==> config.mk <==
export PLATFORM = asap7
export DESIGN_NAME = image_half_downsampler
export DESIGN_NICKNAME = d
export VERILOG_FILES = /design/src/rtl/image_half_pkg.sv /design/src/rtl/half_row_sum_buffer.sv /design/src/rtl/image_half_downsampler.sv
export SDC_FILE = /design/constraint.sdc
export NUM_CORES = 1
export LEC_CHECK = 0
export ABC_AREA = 0
export BUFFER_PORTS_ARGS = -buffer_cell BUFx2_ASAP7_75t_R
export CAP_MARGIN = 40
export CORE_MARGIN = 1.2
export CORE_UTILIZATION = 51
export CORNER = BC
export CTS_BUF_LIST = BUFx4_ASAP7_75t_R
export CTS_CLUSTER_SIZE = 12
export DETAILED_ROUTE_END_ITERATION = 8
export HOLD_SLACK_MARGIN = 3.0
export PLACE_DENSITY = 0.84
export SYNTH_ARGS = -nofsm -noshare
export SYNTH_HDL_FRONTEND = slang
export SYNTH_HIERARCHICAL = 1
export SYNTH_MINIMUM_KEEP_SIZE = 0
export SYNTH_SLANG_ARGS = --single-unit
==> constraint.sdc <==
# times in ps, capacitances in fF
create_clock -name clk_in -period 150 [get_ports clk_in]
set_input_delay 0 -clock clk_in [delete_from_list [all_inputs] [get_ports clk_in]]
set_output_delay 0 -clock clk_in [all_outputs]
set_load 3 [all_outputs]
==> src/rtl/image_half_pkg.sv <==
// Width helpers and adder-width constants shared by the image half-downsampler blocks.
package image_half_pkg;

    localparam int PAIR_EXTRA_BITS = 1;
    localparam int SUM_EXTRA_BITS  = 2;

    function automatic int x_w(input int new_width);
        return $clog2(2 * new_width);
    endfunction

    function automatic int y_w(input int new_height);
        return $clog2(2 * new_height);
    endfunction

    function automatic int addr_w(input int new_width, input int new_height);
        return $clog2(new_width) + $clog2(new_height);
    endfunction

    function automatic int pair_w(input int bit_depth);
        return bit_depth + PAIR_EXTRA_BITS;
    endfunction

    function automatic int sum_w(input int bit_depth);
        return bit_depth + SUM_EXTRA_BITS;
    endfunction

endpackage

==> src/rtl/half_row_sum_buffer.sv <==
// One-row store of horizontal pixel-pair sums, one synchronous write port and a combinational read port.
module half_row_sum_buffer #(
    parameter int DEPTH  = 32,
    parameter int WIDTH  = 9,
    localparam int AW    = $clog2(DEPTH)
) (
    input  logic             clk_in,
    input  logic             wr_en,
    input  logic [AW-1:0]    wr_addr,
    input  logic [WIDTH-1:0] wr_data,
    input  logic [AW-1:0]    rd_addr,
    output logic [WIDTH-1:0] rd_data
);

    // No reset: every entry is rewritten on an even row before an odd row reads it.
    logic [WIDTH-1:0] mem [DEPTH];

    always_ff @(posedge clk_in) begin
        if (wr_en) begin
            mem[wr_addr] <= wr_data;
        end
    end

    assign rd_data = mem[rd_addr];

endmodule

==> src/rtl/image_half_downsampler.sv <==
// Streaming 2:1 X/Y downsampler for raster pixel streams with linear write-address output.
// IMAGE_HALF_AVERAGE_EN selects 2x2 box averaging; otherwise top-left-pixel decimation.
module image_half_downsampler
    import image_half_pkg::*;
#(
    parameter int BIT_DEPTH  = 8,
    parameter int NEW_WIDTH  = 32,
    parameter int NEW_HEIGHT = NEW_WIDTH
) (
    input  logic                                   clk_in,
    input  logic                                   rst_in,
    input  logic [BIT_DEPTH-1:0]                   data_in,
    input  logic [x_w(NEW_WIDTH)-1:0]              data_x_in,
    input  logic [y_w(NEW_HEIGHT)-1:0]             data_y_in,
    input  logic                                   data_valid_in,
    output logic [BIT_DEPTH-1:0]                   data_out,
    output logic [addr_w(NEW_WIDTH,NEW_HEIGHT)-1:0] data_addr_out,
    output logic                                   data_valid_out,
    output logic                                   done_out
);

    localparam int ADDR_W = addr_w(NEW_WIDTH, NEW_HEIGHT);
    localparam int IN_W   = 2 * NEW_WIDTH;
    localparam int IN_H   = 2 * NEW_HEIGHT;
    localparam logic [ADDR_W-1:0] LAST_ADDR = ADDR_W'(NEW_WIDTH * NEW_HEIGHT - 1);

    logic                 in_range;
    logic                 accept;
    logic                 emit;
    logic [ADDR_W-1:0]    addr_next;
    logic [BIT_DEPTH-1:0] pix_next;

    assign in_range  = (32'(data_x_in) < IN_W) && (32'(data_y_in) < IN_H);
    assign accept    = data_valid_in && in_range && !done_out;
    assign addr_next = ADDR_W'(32'(data_y_in >> 1) * NEW_WIDTH + 32'(data_x_in >> 1));

`ifdef IMAGE_HALF_AVERAGE_EN
    localparam int COL_W  = $clog2(NEW_WIDTH);
    localparam int PAIR_W = pair_w(BIT_DEPTH);
    localparam int SUM_W  = sum_w(BIT_DEPTH);

    logic [BIT_DEPTH-1:0] held_pixel;
    logic [PAIR_W-1:0]    pair_sum;
    logic [PAIR_W-1:0]    row_pair;
    logic [SUM_W-1:0]     box_sum;
    logic [COL_W-1:0]     col;
    logic                 row_wr_en;

    assign col       = COL_W'(data_x_in >> 1);
    assign pair_sum  = PAIR_W'(held_pixel) + PAIR_W'(data_in);
    assign row_wr_en = accept && data_x_in[0] && !data_y_in[0];
    assign box_sum   = SUM_W'(row_pair) + SUM_W'(pair_sum);
    assign emit      = accept && data_x_in[0] && data_y_in[0];
    // Divide by four by truncation; the extra sum bits keep an all-max block from wrapping.
    assign pix_next  = box_sum[SUM_W-1:2];

    always_ff @(posedge clk_in or negedge rst_in) begin
        if (!rst_in) begin
            held_pixel <= '0;
        end else if (accept && !data_x_in[0]) begin
            held_pixel <= data_in;
        end
    end

    half_row_sum_buffer #(
        .DEPTH (NEW_WIDTH),
        .WIDTH (PAIR_W)
    ) u_row_buf (
        .clk_in  (clk_in),
        .wr_en   (row_wr_en),
        .wr_addr (col),
        .wr_data (pair_sum),
        .rd_addr (col),
        .rd_data (row_pair)
    );
`else
    assign emit     = accept && !data_x_in[0] && !data_y_in[0];
    assign pix_next = data_in;
`endif

    always_ff @(posedge clk_in or negedge rst_in) begin
        if (!rst_in) begin
            data_out       <= '0;
            data_addr_out  <= '0;
            data_valid_out <= 1'b0;
            done_out       <= 1'b0;
        end else begin
            data_valid_out <= emit;
            if (emit) begin
                data_out      <= pix_next;
                data_addr_out <= addr_next;
                if (addr_next == LAST_ADDR) begin
                    done_out <= 1'b1;
                end
            end
        end
    end

endmodule

==> flow_metrics.py, run 1 <==
metrics = {
    "clocking": {
        "insertion_delay_ps": 39,
        "cts_resized": 0,
        "cts.sinks": 20,
        "cts-root-buf": "BUFx4",
        "hold_buffers": 45,
        "cts_max_level": 1,
        "postCtsSetupBuffers": 0,
        "cts_made_buffers": 3,
        "clk_transition_reported_paths_ps": 17,
        "cts_tree": "done",
        "clk_path_buf_depth": 2,
    },
    "synthesis": {
        "synthTopCellsByArea": "DFFASRHQNx1 53%, AND5x1 15%, AO21x2 7.2%, INVx1 6.5%, AO21x1 4.9%",
        "avgSynthCellArea_um2": 0.149,
        "synth-simple-area-share_pct": 18.4,
        "yosys_register_bits": 20,
        "synthXorXnorAreaFrac_pct": 0,
        "synthesis.instances": 95,
        "mappedNetlistArea_um2": 14.2,
        "synth_top_cell_by_area": "DFFASRHQNx1",
        "synth_comb_area_leader": "simple AND/OR/NAND/NOR gates",
        "synth_cell_types": 16,
        "synth_fa_ha_area_share_pct": 0,
        "ys_seq_area_share_pct": 53.4,
        "synth_top_area_share_pct": 53.4,
        "synth-compound-area-share_pct": 12.8,
        "yosysWarningCount": 32,
    },
    "cells_and_area": {
        "antennaDiodeCount": 0,
        "drive_above_1_share_pct": 54.2,
        "fin_nets": 225,
        "final_util_pct": 87.8,
        "syn_to_final_growth_pct": 56.0,
    },
    "grt": {
        "grt_max_degree": 21,
        "track_usage_pct": 9.03,
        "grt_pass1_vias": 1410,
        "grt-ovfl-total": 0,
        "grt_pass1_wl_um": 670,
    },
    "drt": {
        "avgRoutedWirePerCell_um": 1.73,
        "wl_m3_um": 200,
        "drt-total-wl_um": 409,
        "routed-via-count": 1447,
        "drt-m2-wl_um": 119,
        "drc": 0,
        "viasPerCell": 6.11,
        "ant_nets": 0,
        "wl_m4_um": 53,
        "dr.pass1.iters": 2,
        "drt_iter0_drc": 16,
        "top_layer": "M5",
    },
    "worst_setup_path": {
        "start_kind": "register",
        "cp_top_family": "flip-flops",
        "r2r-start": "done_out",
        "path_cells": "BUFx3, AND5x1, AO21x1",
        "reg2reg_slack_ps": 7,
        "critPathKind": "reg2reg",
        "critPathSlowestCell": "DFFASRHQNx1",
        "crit_buf_inv": 1,
        "r2r_end": "done_out",
        "cp_max_fo": 18,
        "cp.required_ps": 178,
        "r2r_cells": 3,
        "cpPeakStageDelay_ps": 54,
        "cp_data_arrival_time_ps": 170,
        "endpoint_kind": "register",
    },
    "sta": {
        "relSlewSlack_pct": 74.4,
        "timing.fmax_mhz": 7010,
        "period_needed_ps": 143,
        "finalSetupViolCount": 0,
        "fin_skew_ps": 1.40,
        "max_slew.worst_pin.slew_ps": 82.1,
        "maxSlewViolCount": 0,
        "fin_crit_sh_pct": 95.1,
        "finalHoldViolCount": 0,
        "hold_ws_ps": 9.46,
        "fin_tns_setup_ps": 0,
        "rsz0062_at_grt": "false",
    },
    "flow_run": {
        "maxCapViolations": 0,
    },
    "die": {
        "dieHeight_um": 7.67,
        "rows": 18,
        "core_um2": 25.2,
        "ios": 43,
        "dieArea_um2": 58.9,
        "floorplan.initialDensity_pct": 56.3,
        "dieWidth_um": 7.67,
    },
    "min_path": {
        "hold_path_class": "in2reg",
        "holdPathStages": 5,
        "hp-start": "data_x_in[0]",
        "min_to": "data_valid_out",
    },
    "power_and_ir_drop": {
        "p_leak_nw": 10.0,
        "peakVddDrop_uv": 12900,
        "power.density_nw_per_um2": 22900,
    },
    "place": {
        "place_hpwl_um": 247,
        "gp_congestion": 0.503,
        "port_buffers": 42,
    },
    "status": {
        "status": "completed",
    },
}
-- registers in the layout, summed over array words and instances (netlist names) --
signal          flops
done_out            1
data_valid_out      1
data_out            8
data_addr_out      10
-- cell families after synthesis --
logic type	after synthesis
other cells	1
simple gates	23
compound gates	19
buf+inv	32
flops	20
-- layout by cell type, fill, tap and decap left out, drive strengths merged --
| cell type | instances |
|---|---|
| BUF | 94 |
| DFFASRHQN | 20 |
| OR5 | 1 |
| AO21 | 18 |
| OR4 | 1 |
| AND3 | 1 |
| INV | 25 |
| AND4 | 2 |
| AND5 | 18 |
| OA21 | 1 |
| TIEHI | 20 |
-- synth_stat cells --
cell / n
TIEHIx1: 1
OR4x1: 1
INVx2: 2
AND3x1: 1
OA21x2: 1
INVx1: 21
AO21x2: 10
AO21x1: 8
AND5x1: 18
OR5x1: 1
BUFx2: 4
AND4x1: 2
BUFx6f: 3
BUFx12f: 1
DFFASRHQNx1: 20
INVx5: 1
-- worst reg2reg max path, stage by stage (launching register included) --
cell and delay [ps]:
DFFASRHQNx1 54, BUFx3 29, AND5x1 34, AO21x1 15
-- power breakdown --
| part | leakage, nW | total [W] | switching [W] | internal, W |
|---|---|---|---|---|
| logic | 7.50 | 0.000186 | 0.0000964 | 0.0000894 |
| clock network | 0.261 | 0.000116 | 0.0000652 | 0.0000504 |
| registers | 2.26 | 0.000205 | 0.00000924 | 0.000196 |
-- metal layers --
layer  track usage [%]  vias up
M6                   0        0
M7                   0        -
M3                19.0      165
M2                18.1      720
M5                4.92        0
M1                   -      526
M4                1.98       36
-- layout make-up --
class,count,area (um2)
inverter,24,1.14
timing repair buffer,91,6.69
clock inverter,1,0.0583
tie,20,0.875
multi-input combinational,42,4.43
tap,36,1.05
sequential,20,7.58
clock buffer,3,0.306
fill,100,3.06
-- worst max-delay path by stage --
| stage | start | end | slack (ps) | depth (start not counted) |
|---|---|---|---|---|
| finish | done_out | done_out | 7 | 3 |
| global route | done_out | data_addr_out[5] | 3 | 3 |
| CTS | done_out | data_out[5] | 10 | 3 |
| detailed placement | done_out | done_out | 13 | 3 |
| global placement | done_out | done_out | 14 | 3 |
| floorplan | done_out | data_addr_out[6] | 10 | 6 |
-- per-stage QoR --
step                worst slack (ps)  cells  instance area [um2]  power (W)
floorplan                       9.79    114                 15.0   0.000311
global placement                14.0    188                 18.5   0.000365
detailed placement              12.7    188                 18.5   0.000368
CTS                             9.88    237                 22.1   0.000503
global route                    2.69    237                 22.1   0.000522
finish                          7.35    237                 22.1   0.000506
No activity file was read; power rests on OpenSTA's default activity.
==> inputs of run 2 (changes only) <==
CAP_MARGIN = 25   (was 40)
CORE_UTILIZATION = 46   (was 51)
PLACE_DENSITY = 0.89   (was 0.84)
clock period = 110 ps   (was 150 ps; I/O delays follow)
==> run 2 against run 1 <==
  * The run now ends with setup timing unresolved
  * Maximum frequency up 1.2%
  * Total power increased by 46%
  * Hold slack worse by 3.8 ps
  * Critical endpoint is now data_out[5]
==> flow_metrics.py, run 2 (synthesis results as in run 1) <==
metrics = {
    "clocking": {
        "cts_made_buffers": 3,
        "clk_path_buf_depth": 2,
        "cts-root-buf": "BUFx4",
        "cts_tree": "done",
        "cts_max_level": 1,
        "insertion_delay_ps": 39,
        "clk_transition_reported_paths_ps": 18,
        "cts.sinks": 20,
    },
    "min_path": {
        "hp-start": "data_y_in[0]",
        "holdPathStages": 5,
        "min_to": "data_valid_out",
        "hold_path_class": "in2reg",
    },
    "worst_setup_path": {
        "cp_data_arrival_time_ps": 177,
        "cp_max_fo": 9,
        "critPathSlowestCell": "DFFASRHQNx1",
        "r2r-start": "done_out",
        "reg2reg_slack_ps": -31,
        "r2r_end": "data_out[5]",
        "critPathKind": "reg2reg",
        "path_cells": "INVx5, OR4x1, BUFx3, AO21x2",
        "cp.required_ps": 146,
        "r2r_cells": 4,
        "cp_top_family": "flip-flops",
        "cpPeakStageDelay_ps": 56,
        "start_kind": "register",
        "endpoint_kind": "register",
        "crit_buf_inv": 2,
    },
    "power_and_ir_drop": {
        "p_sw_share_pct": 32.8,
        "combPwrFrac_pct": 40.1,
        "p_leak_nw": 11.4,
        "p_int_w": 0.000495,
        "peakVddDrop_uv": 22300,
        "p_total_w": 0.000737,
        "sequentialPowerShare_pct": 37.9,
        "clkPwrFrac_pct": 22.0,
        "p_switching_w": 0.000242,
        "power.density_nw_per_um2": 31000,
    },
    "die": {
        "core_um2": 29.7,
        "rows": 20,
        "dieWidth_um": 7.95,
        "dieHeight_um": 7.95,
        "ios": 43,
        "floorplan.initialDensity_pct": 47.7,
        "dieArea_um2": 63.3,
    },
    "place": {
        "place_ws_ps": -27.0,
        "place_hpwl_um": 254,
        "gp_congestion": 0.493,
        "port_buffers": 42,
    },
    "cells_and_area": {
        "layout_common_cells": "69 x BUFx2, 28 x BUFx3, 21 x INVx1, 20 x DFFASRHQNx1, 20 x TIEHIx1",
        "drive_above_1_share_pct": 56.9,
        "fin_nets": 235,
        "syn_to_final_growth_pct": 67.6,
        "antennaDiodeCount": 0,
        "final_util_pct": 80.0,
        "fill_cells": 139,
        "layout_commonest_cell": "BUFx2",
        "largest_reg_flops": 10,
        "reg_top3": "data_addr_out: 10 flops, data_out: 8 flops",
        "top_register": "data_addr_out",
    },
    "status": {
        "violations": "setup timing",
        "status": "finished, violations left",
    },
    "grt": {
        "track_usage_pct": 7.57,
        "grt_max_degree": 21,
        "grt-ovfl-total": 0,
        "grt_pass1_wl_um": 608,
        "grt_pass1_vias": 1347,
    },
    "sta": {
        "fin_skew_ps": 1.27,
        "fin_ws_ps": -31.0,
        "fin_crit_sh_pct": 128,
        "finalHoldViolCount": 0,
        "relSlewSlack_pct": 79.6,
        "finalSetupViolCount": 21,
        "max_slew.worst_pin.slew_ps": 65.3,
        "timing.fmax_mhz": 7090,
        "maxSlewViolCount": 0,
        "fin_tns_setup_ps": -560,
        "rsz0062_at_grt": "true",
        "period_needed_ps": 141,
    },
    "drt": {
        "avgRoutedWirePerCell_um": 1.55,
        "drt-total-wl_um": 390,
        "viasPerCell": 5.54,
        "ant_nets": 0,
        "drt_iter0_drc": 13,
        "dr.pass1.iters": 2,
        "drc": 0,
        "routed-via-count": 1390,
    },
    "flow_run": {
        "maxCapViolations": 0,
    },
}
## run 2: changes by cell type in the layout (fill, tap and decap cells not counted)
cell / before / now
INVx2: 3 / 2
BUFx2: 87 / 69
AND5x2: 0 / 1
INVx3: 0 / 1
BUFx4f: 0 / 1
BUFx3: 4 / 28
BUFx6f: 0 / 3
AND5x1: 18 / 17
## run 2: power groups by stage
stage               registers [W]  logic, W  clock network (W)
floorplan                0.000283  0.000140                  0
global placement         0.000285  0.000217                  0
detailed placement       0.000285  0.000219                  0
CTS                      0.000279  0.000255           0.000160
global route             0.000282  0.000308           0.000168
finish                   0.000279  0.000295           0.000162
## run 2: routing by layer
layer  routed length (um)  GRT usage (%)
M2                    125           15.4
M3                    199           16.4
M4                     58           3.79
M5                      6           1.11
M6                      0              0
M7                      0              0
## run 2: cell type report
class                   instances  area, um2  share of cell area [%]
clock inverters                 1     0.0729                   0.307
tie cells                      20      0.875                    3.68
multi-input cells              42       4.61                    19.4
flip-flops and latches         20       7.58                    31.9
clock buffers                   3      0.306                    1.29
well taps                      40       1.17                    4.90
inverters                      24       1.14                    4.78
repair buffers                101       8.03                    33.8
## run 2: worst register-to-register path, delay by kind of cell (launching register included)
family,cells,stage delay [ps]
flip-flops,1,56
buffers and inverters,2,30
AND/OR/NAND/NOR,1,31
AO/OA/AOI/OAI,1,21
## run 2: how the worst max path moves through the flow
stage               startpoint                to  slack (ps)  cells past startpoint
global placement      done_out  data_addr_out[8]         -25                      3
floorplan             done_out  data_addr_out[6]         -30                      6
detailed placement    done_out          done_out         -27                      3
CTS                   done_out       data_out[5]         -27                      4
finish                done_out       data_out[5]         -31                      4
global route          done_out       data_out[5]         -33                      4
## run 2: through the flow
stage	area, um2	cells	hold WS [ps]
4_1_cts	22.8	245	4.34
6_report	23.8	251	5.69
5_1_grt	23.8	251	5.42
3_5_place_dp	19.0	195	9.59
3_3_place_gp	19.0	195	9.22
2_1_floorplan	15.0	114	-16.9
## run 2: timing repair
| item | CTS | global route |
|---|---|---|
| setup buffers | 0 | 6 |
| resized for setup | 3 | 20 |
| pin swaps | 0 | 2 |
| hold endpoints to repair | 40 | 0 |
| hold buffers | 46 | 0 |
| endpoints found under the setup margin | 21 | 39 |
==> inputs of run 3 (changes only) <==
CORE_UTILIZATION = 51   (was 46)
PLACE_DENSITY = 0.93   (was 0.89)
clock period = 145 ps   (was 110 ps; I/O delays follow)
==> run 3 against run 2 <==
  * Maximum frequency is 1.8% lower
  * Final area is 7.5% lower
  * Critical endpoint is now done_out
  * Global-route usage is 1.4 points higher
  * Routed wire length is 6.9% higher
  * Hold slack worse by 3.0 ps
  * Final cell count is 6.8% lower
  * First-iteration DRC count is 150% higher
  * Total power is 30% lower
  * Largest power group is now registers
  * Critical path depth is 1 lower
  * Via count is 5.8% higher
  * Clock skew is 0.33 ps lower
  * Critical path type unchanged
  * The run now ends clean
==> flow_metrics.py, run 3 (synthesis results as in run 1) <==
metrics = {
    "drt": {
        "ant_nets": 0,
        "dr.pass1.iters": 4,
        "wl_m3_um": 198,
        "drt-m2-wl_um": 117,
        "drc": 0,
        "drt_iter0_drc": 32,
        "viasPerCell": 6.29,
        "routed-via-count": 1471,
        "drt-total-wl_um": 417,
        "avgRoutedWirePerCell_um": 1.78,
        "wl_m4_um": 66,
    },
    "cells_and_area": {
        "antennaDiodeCount": 0,
        "layout_commonest_cell": "BUFx2",
        "largest_reg_flops": 10,
        "final_util_pct": 87.3,
        "multiInputGateArea_um2": 4.45,
        "layout_common_cells": "85 x BUFx2, 21 x INVx1, 20 x DFFASRHQNx1, 20 x TIEHIx1, 18 x AND5x1",
        "drive_above_1_share_pct": 54.0,
        "seq_area_um2": 7.58,
        "fill_cells": 92,
        "top_register": "data_addr_out",
        "syn_to_final_growth_pct": 55.1,
        "fin_nets": 223,
        "reg_top3": "data_addr_out: 10 flops, data_out: 8 flops",
        "final_cells": 234,
        "design_area_um2": 22.0,
    },
    "status": {
        "status": "completed",
    },
    "worst_setup_path": {
        "r2r-start": "done_out",
        "r2r_end": "done_out",
        "critPathKind": "reg2reg",
        "r2r_cells": 3,
        "cp_max_fo": 18,
        "critPathSlowestCell": "DFFASRHQNx1",
        "path_cells": "BUFx3, AND5x1, AO21x1",
        "start_kind": "register",
        "cpPeakStageDelay_ps": 54,
        "cp_data_arrival_time_ps": 170,
        "cp.required_ps": 171,
        "endpoint_kind": "register",
        "reg2reg_slack_ps": 1,
    },
    "clocking": {
        "cts.sinks": 20,
        "cts_tree": "done",
        "clk_path_buf_depth": 2,
        "cts_max_level": 1,
        "postCtsSetupBuffers": 0,
        "cts-root-buf": "BUFx4",
        "insertion_delay_ps": 38,
        "clk_transition_reported_paths_ps": 16,
        "cts_made_buffers": 3,
    },
    "grt": {
        "track_usage_pct": 8.96,
        "grt_pass1_wl_um": 673,
        "grt_max_degree": 21,
        "grt-ovfl-total": 0,
        "grt_pass1_vias": 1392,
    },
    "sta": {
        "maxSlewViolCount": 0,
        "period_needed_ps": 144,
        "relSlewSlack_pct": 75.5,
        "finalHoldViolCount": 0,
        "timing.fmax_mhz": 6960,
        "fin_crit_sh_pct": 99.0,
        "max_slew.worst_pin.slew_ps": 78.4,
        "fin_tns_setup_ps": 0,
        "rsz0062_at_grt": "false",
        "fin_skew_ps": 0.940,
        "finalSetupViolCount": 0,
    },
    "place": {
        "dp_cells": 188,
        "port_buffers": 42,
        "gp_congestion": 0.549,
        "place_area_um2": 18.5,
        "place_hpwl_um": 254,
    },
    "die": {
        "dieHeight_um": 7.67,
        "dieWidth_um": 7.67,
        "ios": 43,
        "floorplan.initialDensity_pct": 56.3,
        "dieArea_um2": 58.9,
        "core_um2": 25.2,
        "rows": 18,
    },
    "power_and_ir_drop": {
        "combPwrFrac_pct": 37.3,
        "p_switching_w": 0.000170,
        "power.density_nw_per_um2": 23400,
        "peakVddDrop_uv": 11500,
        "p_leak_nw": 10.0,
        "sequentialPowerShare_pct": 41.4,
        "p_int_w": 0.000345,
        "p_sw_share_pct": 33.1,
        "clkPwrFrac_pct": 21.3,
        "p_total_w": 0.000515,
    },
    "min_path": {
        "min_to": "data_addr_out[7]",
        "hold_path_class": "in2reg",
        "holdPathStages": 4,
        "hp-start": "data_y_in[3]",
    },
    "flow_run": {
        "maxCapViolations": 0,
    },
}
[run 3: cell types whose count changed in the layout (fill, tap and decap cells not counted), sizes merged]
cell,change
BUF,-12
INV,-1
[run 3: worst max-delay path: cells and delay by family, from the launching register on]
| family | cells | cell delay (ps) |
|---|---|---|
| compound gates | 1 | 16 |
| buf+inv | 1 | 28 |
| flops | 1 | 54 |
| simple gates | 1 | 31 |
[run 3: area by class of cell]
| class | instances | share of cell area, % |
|---|---|---|
| Tie cell | 20 | 3.98 |
| Clock buffer | 3 | 1.39 |
| Sequential cell | 20 | 34.5 |
| Tap cell | 36 | 4.77 |
| Inverter | 24 | 5.17 |
| Timing Repair Buffer | 89 | 30.0 |
| Multi-Input combinational cell | 42 | 20.2 |
[run 3: repair_timing]
| item | CTS | global route |
|---|---|---|
| gates resized for setup | 0 | 3 |
| hold endpoints to repair | 40 | 0 |
| hold buffers | 43 | 0 |
| setup endpoints to repair | 0 | 11 |
[run 3: metal layers]
layer	up-vias	global-route usage, %	part of all wire, %
M6	0	0	0
M3	164	17.6	47
M4	37	2.89	16
M1	521	-	-
M7	-	0	0
M2	749	19.0	28
M5	0	4.56	8.2
[run 3: worst max path at each step]
stage               startpoint               end
global placement      done_out       data_out[5]
CTS                   done_out       data_out[1]
finish                done_out          done_out
global route          done_out          done_out
detailed placement    done_out       data_out[1]
floorplan             done_out  data_addr_out[6]
[run 3: power groups by stage]
stage	Sequential, W	Clock [W]	Combinational [W]
3_3_place_gp	0.000216	0	0.000162
6_report	0.000213	0.000110	0.000192
4_1_cts	0.000213	0.000107	0.000188
3_5_place_dp	0.000217	0	0.000164
2_1_floorplan	0.000215	0	0.000106
5_1_grt	0.000215	0.000113	0.000201
[run 3: stage by stage]
stage | worst slack (ps) | hold slack [ps]
6_report | 1.41 | 2.70
3_5_place_dp | 2.72 | 8.96
2_1_floorplan | 4.79 | -16.9
4_1_cts | 0.303 | 3.11
3_3_place_gp | 5.45 | 8.75
5_1_grt | 0.365 | 3.64
